### src/rtl/filter_pkg.sv
// filter_pkg: shared constants, feeder state encoding and window byte-pack helpers
package filter_pkg;
  localparam int PIX_W = 8;
  localparam int NTAPS = 8;
  localparam int LPAD = NTAPS / 2 - 1;
  localparam int RPAD = NTAPS / 2;
  localparam int WIN_W = NTAPS * PIX_W;
  localparam int CNT_W = $clog2(RPAD + 1);
  localparam logic [CNT_W-1:0] RPAD_C = CNT_W'(RPAD);
  typedef enum logic [1:0] {IDLE, RUN, FLUSH} state_e;
  function automatic logic [PIX_W-1:0] win_byte(input logic [WIN_W-1:0] w, input int j);
    return w[j*PIX_W +: PIX_W];
  endfunction
  function automatic logic [WIN_W-1:0] win_shift(input logic [WIN_W-1:0] w, input logic [PIX_W-1:0] p);
    return {p, w[WIN_W-1:PIX_W]};
  endfunction
endpackage

### src/rtl/filter_tap_window.sv
// filter_tap_window: NTAPS-deep sample register with load-all and shift-in, packed byte j = tap j
module filter_tap_window
  import filter_pkg::*;
(
  input  logic             clk,
  input  logic             rst,
  input  logic             load,
  input  logic             shift,
  input  logic [PIX_W-1:0] din,
  output logic [WIN_W-1:0] taps
);
  logic [WIN_W-1:0] taps_q, taps_d;
  always_comb taps_d = load ? {NTAPS{din}} : shift ? win_shift(taps_q, din) : taps_q;
  always_ff @(posedge clk) taps_q <= rst ? '0 : taps_d;
  assign taps = taps_q;
endmodule

### src/rtl/filter_line_feeder.sv
// filter_line_feeder: streams one edge-replicated NTAPS-sample window per pixel of each input line
module filter_line_feeder
  import filter_pkg::*;
(
  input  logic             clk,
  input  logic             rst,
  input  logic [PIX_W-1:0] pix_in,
  input  logic             pix_valid,
  input  logic             pix_last,
  output logic             pix_ready,
  output logic [WIN_W-1:0] win_pix,
  output logic             win_valid,
  output logic             win_first,
  output logic             win_last,
  input  logic             win_ready
);
  state_e state_q, state_d;
  logic [CNT_W-1:0] s_q, s_d, f_q, f_d, s_inc, f_inc;
  logic emitted_q, emitted_d;
  logic [WIN_W-1:0] win_pix_q, win_pix_d, taps;
  logic win_valid_q, win_valid_d, win_first_q, win_first_d, win_last_q, win_last_d;
  logic adv, acc, load, shift, emit, flush_end;
  logic [PIX_W-1:0] shift_in;
  filter_tap_window u_taps (
    .clk  (clk),
    .rst  (rst),
    .load (load),
    .shift(shift),
    .din  (shift_in),
    .taps (taps)
  );
  always_comb begin
    adv = !win_valid_q || win_ready;
    pix_ready = !rst && adv && state_q != FLUSH;
    acc = pix_valid && pix_ready;
    load = acc && state_q == IDLE;
    shift = state_q == FLUSH ? adv : acc && state_q == RUN;
    shift_in = state_q == FLUSH ? win_byte(taps, NTAPS - 1) : pix_in;
    s_inc = s_q == RPAD_C ? s_q : s_q + CNT_W'(1);
    f_inc = f_q + CNT_W'(1);
    emit = shift && s_inc == RPAD_C;
    flush_end = shift && state_q == FLUSH && f_inc == RPAD_C;
    s_d = load ? '0 : shift ? s_inc : s_q;
    f_d = state_q != FLUSH ? '0 : shift ? f_inc : f_q;
    emitted_d = load ? 1'b0 : emitted_q || emit;
    state_d = load ? (pix_last ? FLUSH : RUN) : acc && pix_last ? FLUSH : flush_end ? IDLE : state_q;
    win_valid_d = adv ? emit : win_valid_q;
    win_first_d = adv ? emit && !emitted_q : win_first_q;
    win_last_d = adv ? emit && flush_end : win_last_q;
    win_pix_d = emit ? win_shift(taps, shift_in) : win_pix_q;
  end
  always_ff @(posedge clk) begin
    if (rst) begin
      state_q <= IDLE;
      s_q <= '0;
      f_q <= '0;
      emitted_q <= 1'b0;
      win_pix_q <= '0;
      win_valid_q <= 1'b0;
      win_first_q <= 1'b0;
      win_last_q <= 1'b0;
    end else begin
      state_q <= state_d;
      s_q <= s_d;
      f_q <= f_d;
      emitted_q <= emitted_d;
      win_pix_q <= win_pix_d;
      win_valid_q <= win_valid_d;
      win_first_q <= win_first_d;
      win_last_q <= win_last_d;
    end
  end
  assign win_pix = win_pix_q;
  assign win_valid = win_valid_q;
  assign win_first = win_first_q;
  assign win_last = win_last_q;
endmodule
### config.mk
export PLATFORM = asap7
export DESIGN_NAME = filter_line_feeder
export DESIGN_NICKNAME = d
export VERILOG_FILES = /design/src/rtl/filter_pkg.sv /design/src/rtl/filter_tap_window.sv /design/src/rtl/filter_line_feeder.sv
export SDC_FILE = /design/constraint.sdc
export NUM_CORES = 1
export LEC_CHECK = 0
export BUFFER_PORTS_ARGS = -buffer_cell BUFx2_ASAP7_75t_R
export CAP_MARGIN = 20
export CORE_UTILIZATION = 60
export CORNER = BC
export CTS_BUF_LIST = BUFx8_ASAP7_75t_R
export DETAILED_ROUTE_END_ITERATION = 6
export PLACE_DENSITY = 0.83
export SLEW_MARGIN = 30
export SYNTH_ARGS = -nofsm -noshare
export SYNTH_HDL_FRONTEND = slang
export SYNTH_SLANG_ARGS = --single-unit
### constraint.sdc
# times in ps, capacitances in fF
create_clock -name clk -period 580 [get_ports clk]
set_input_delay 145 -clock clk [delete_from_list [all_inputs] [get_ports clk]]
set_output_delay 145 -clock clk [all_outputs]
set_load 2 [all_outputs]
# ---- Word level (Yosys, flattened, before mapping)
# Index checks and enable logic that the tools add are counted.
dict set report classes {
  addsub 2
  mul 0
  div 0
  n_lt_le_gt_ge 0
  n_eq_ne 6
  n_shift 0
  mux 9
  bitwise 0
  n_reduce_logical 21
}
# cell n
set ops {}
lappend ops {{two-way mux 64 bit} 2}
lappend ops {{logical AND 1 bit} 11}
lappend ops {{equality test 3 bit (second input constant)} 3}
lappend ops {{two-way mux 2 bit} 4}
lappend ops {{two-way mux 8 bit} 1}
lappend ops {{adder 3 x 1 -> 3 bit (second input constant)} 2}
lappend ops {{OR reduction 2 bit} 2}
lappend ops {{zero test 1 bit} 3}
lappend ops {{two-way mux 3 bit} 1}
lappend ops {{nonzero test 3 bit} 1}
lappend ops {{equality test 2 x 1 -> 1 bit (second input constant)} 1}
lappend ops {{equality test 2 bit (second input constant)} 1}
lappend ops {{zero test 2 bit} 1}
lappend ops {{logical OR 1 bit} 2}
lappend ops {{!= test 2 bit (second input constant)} 1}
lappend ops {{nonzero test 2 bit} 1}
lappend ops {{two-way mux 1 bit} 1}
dict set report totals {
  reg_bits 140
  latch_bits 0
  ram_bits 0
  mem_bits_ro 0
  input_bits 13
  output_inout_bits 68
  elab_cells 47
  n_memories 0
}

# ---- Longest topological paths before layout
dict set report logic_depth {
  depth_word 12
  depth_mapped 9
  mapped_depth_nobuf 5
}

# ---- Modules after synthesis
# From an unflattened synthesis, not the netlist that was laid out.
dict set report hier_totals {
  cells_unflattened 712
  area_unflattened_um2 89.011
}
# mod instances cells_per_inst area_each_um2 seq_area_each_um2
set modules_own_cells {}
lappend modules_own_cells {filter_line_feeder 1 366 47.195 22.162}
lappend modules_own_cells {filter_tap_window 1 346 41.815 18.662}

# ---- Worst setup path after synthesis
# OpenSTA, ideal clock, no wires.
dict set report synth_timing {
  kind {input-to-output}
  from {in rst}
  to {out pix_ready}
  arrival_time_ps 219.5
  required_ps 435.0
  slack_ps 215.5
  path_stages 4
  path_buffers 2
  cell_sequence {BUFx3 > INVx2 > BUFx2 > AND3x1}
}
dict set report synth_between {
  elab_chain_len 3
}
# element line
set synth_rtl {}
lappend synth_rtl {{from (decl)} filter_line_feeder.sv:6} ;# input logic rst,
lappend synth_rtl {{zero test 1 bit} filter_line_feeder.sv:34} ;# pix_ready = !rst && adv && state_q != FLUSH;
lappend synth_rtl {{logical AND 1 bit (2 in series)} filter_line_feeder.sv:34}
lappend synth_rtl {{to (decl)} filter_line_feeder.sv:10} ;# output logic pix_ready,
# Every way passes these cells.

# ---- Worst setup path after layout
# Same ends and word-level chain as after synthesis.

==> qor.csv <==
metric,value,unit
syn_nets,655,
GPL Wtd Cong,0.5600,
M4 WL,158,um
Placed Cells,763,
"commonest non-fill, non-tap cell in the layout",DFFHQNx1,
area post-placement,90.25,sq um
status,completed,
CTS resizes,0,
most frequent cells in the layout,"DFFHQNx1, INVx1, NAND2x1",
Internal,558.4,uW
min Tclk post-route,395.8,ps
nets,709,
CP arrival,251,ps
Post-Syn Instances,642,
FP Rows,43,
worst hold slack,46.61,ps
Synth Cell Area,85.76,sq um
Most common cell on crit path,BUFx2,
sequential share of the synthesized area,44.88,%
first-pass GRT wire length,2.586,mm
Tot GR Track Use,10.27,%
# fillers,694,
clock sinks,132,
# hold bufs at CTS,0,
final setup fails,0,
DR iter-0 viols,182,
final hold violations,0,
setup repair bufs after CTS,0,
HP Class,reg2reg,
DRT antenna net count,0,
setup TNS,0,ps
post-DP HPWL,1.162,mm
post-synth cell types,30,
cts bufs inserted,17,
vias per std cell,7.389,
Yosys warning total,1,
area delta synth->final,10.29,%
DIE WIDTH,13.96,um
worst clock skew,3.257,ps
largest net degree at the start of global routing,63,
Slew headroom,40.61,%
CP Cell Sequence,"BUFx2, INVx2, AND3x1, BUFx2",
"Req. time, crit path",435,ps
slew at the pin with the worst max-slew slack,190.1,ps
DR DRC count,0,
Psw,206.8,uW
root buf cell,BUFx8,
WL/cell,2.048,um
M3 WL post-DR,803,um
"Cell Count, Final, Fillers Out",795,
port buffer count,80,
die area,194.7,sq um
max cap viols,0,
Congestion Overflow GR,0,
worst-case vdd ir drop,2.833,mV
via count,5874,
Sw Ratio,27.02,%
combinational power share,10.2,%
ratio of cells with drive above 1 in the final layout,30.04,%
vias in the first global route,5328,
Worst path max stage delay,39,ps
Pwr Density,8091,nW/um^2
Slew Limit Fails,0,
CTS tree,built,
Worst-Skew Late Latency,48,ps
# diodes,0,
Leak,0.06225,uW
initial core utilization,62.18,%
CP max FO,41,
fmax,2527,MHz
Crit. End Element,output pin,
DIE HEIGHT,13.96,um
clk buf depth,2,
part of the power in registers,50.7,%
CP Launch Type,input pin,
clock transition at the registers of the reported paths,13,ps
Seq cells post-synth,132,
final instance area,94.58,sq um
I/O pins,81,
Final period util,68.24,%
Core ar.,137.9,sq um
"Avg Cell Area, Syn",0.1336,sq um
unrepaired setup endpoints after global routing,no,
DR pass1 iterations,4,
highest-delay cell along the critical path,INVx2,
DRT Wirelength,1.628,mm
WS Path Type,in2out,
wl on M2,610,um
clock power share,39.1,%
H-tree Lvls,4,
-- registers in the layout, indices dropped and copies added (netlist names) --
signal	count
emitted_q	1
f_q	3
s_q	3
state_q	2
u_taps.taps	56
win_first	1
win_last	1
win_pix	64
win_valid	1
-- layer usage --
metal | global-route usage [%] | share of wire, %
M2 | 23.15 | 37
M3 | 20.28 | 49
M4 | 3.267 | 9.7
M5 | 3.536 | 3.4
M6 | 0 | 0
M7 | 0 | 0
-- cells by family (layout without fill, tap and decap cells) --
logic type	Yosys count	count (layout)	synth area share (%)
AOI/OAI and AO/OA	169	169	21.05
xor gates and xnor gates	1	1	0.1870
buffers and inverters	140	207	10.01
DFF	132	132	44.88
and+or+nand+nor	200	200	23.87
-- path summary, 6_finish.rpt --
| path | from | to | slack, ps | cells past startpoint |
|---|---|---|---|---|
| setup / recovery | rst | pix_ready | 184 | 4 |
| setup reg to reg | state_q[1] | win_pix[15] | 248 | 6 |
| hold / removal | win_first | win_first | 47 | 2 |
| hold reg to reg | win_first | win_first | 47 | 2 |
-- stage by stage --
stage               power (uW)  utilization (%)  setup slack [ps]
floorplan                468.0                -             215.5
global placement         472.6            65.22             187.5
detailed placement       475.0            65.43             187.7
CTS                      765.1            68.57             186.9
global route             780.4            68.57             181.9
finish                   765.2            68.57             184.2
-- power by group through the flow --
stage	combinational (uW)	sequential, uW	clock (uW)
after detailed placement	77.2	398	0
after global placement	74.6	398	0
after CTS	77.5	388	300
after global routing	81.1	388	311
after floorplan	74.4	394	0
final	78.4	388	299
-- critical path, delay by kind of cell --
kind	cells	cell delay, ps
buffers and inverters	3	69
and+or+nand+nor	1	29
-- synth_stat cells --
library cell	n	share of area, %
OAI21x1	1	0.14
NAND2x1	81	8.3
BUFx4f	8	1.1
AOI221x1	1	0.24
AO32x1	2	0.27
OR4x1	12	1.4
INVx2	1	0.068
BUFx6f	3	0.51
INVx1	84	4.3
BUFx4	1	0.12
AOI21x1	10	1.4
OA211x2	72	9.8
OR3x1	9	0.92
BUFx3	16	1.6
OR2x2	3	0.31
OA21x2	7	0.83
AO221x1	8	1.4
NAND3x1	1	0.19
AND4x1	17	2.0
XNOR2x2	1	0.19
NOR2x1	16	1.6
INVx4	1	0.10
BUFx2	26	2.2
AO21x2	1	0.12
NOR3x1	34	6.4
DFFHQNx1	132	45
AO21x1	66	6.7
AOI211x1	1	0.20
AND2x2	5	0.51
AND3x1	22	2.2
-- cell type report --
cell class / instances / area [sq um] / area share [%]
clock buffer: 19 / 3.324 / 3.515
multi-input combinational: 370 / 38.70 / 40.91
tap: 86 / 2.508 / 2.651
timing repair buffer: 89 / 6.736 / 7.122
sequential: 132 / 38.49 / 40.70
inverter: 86 / 3.820 / 4.039
clock inverter: 13 / 1.006 / 1.064
Power figures use the tool's default switching activity.
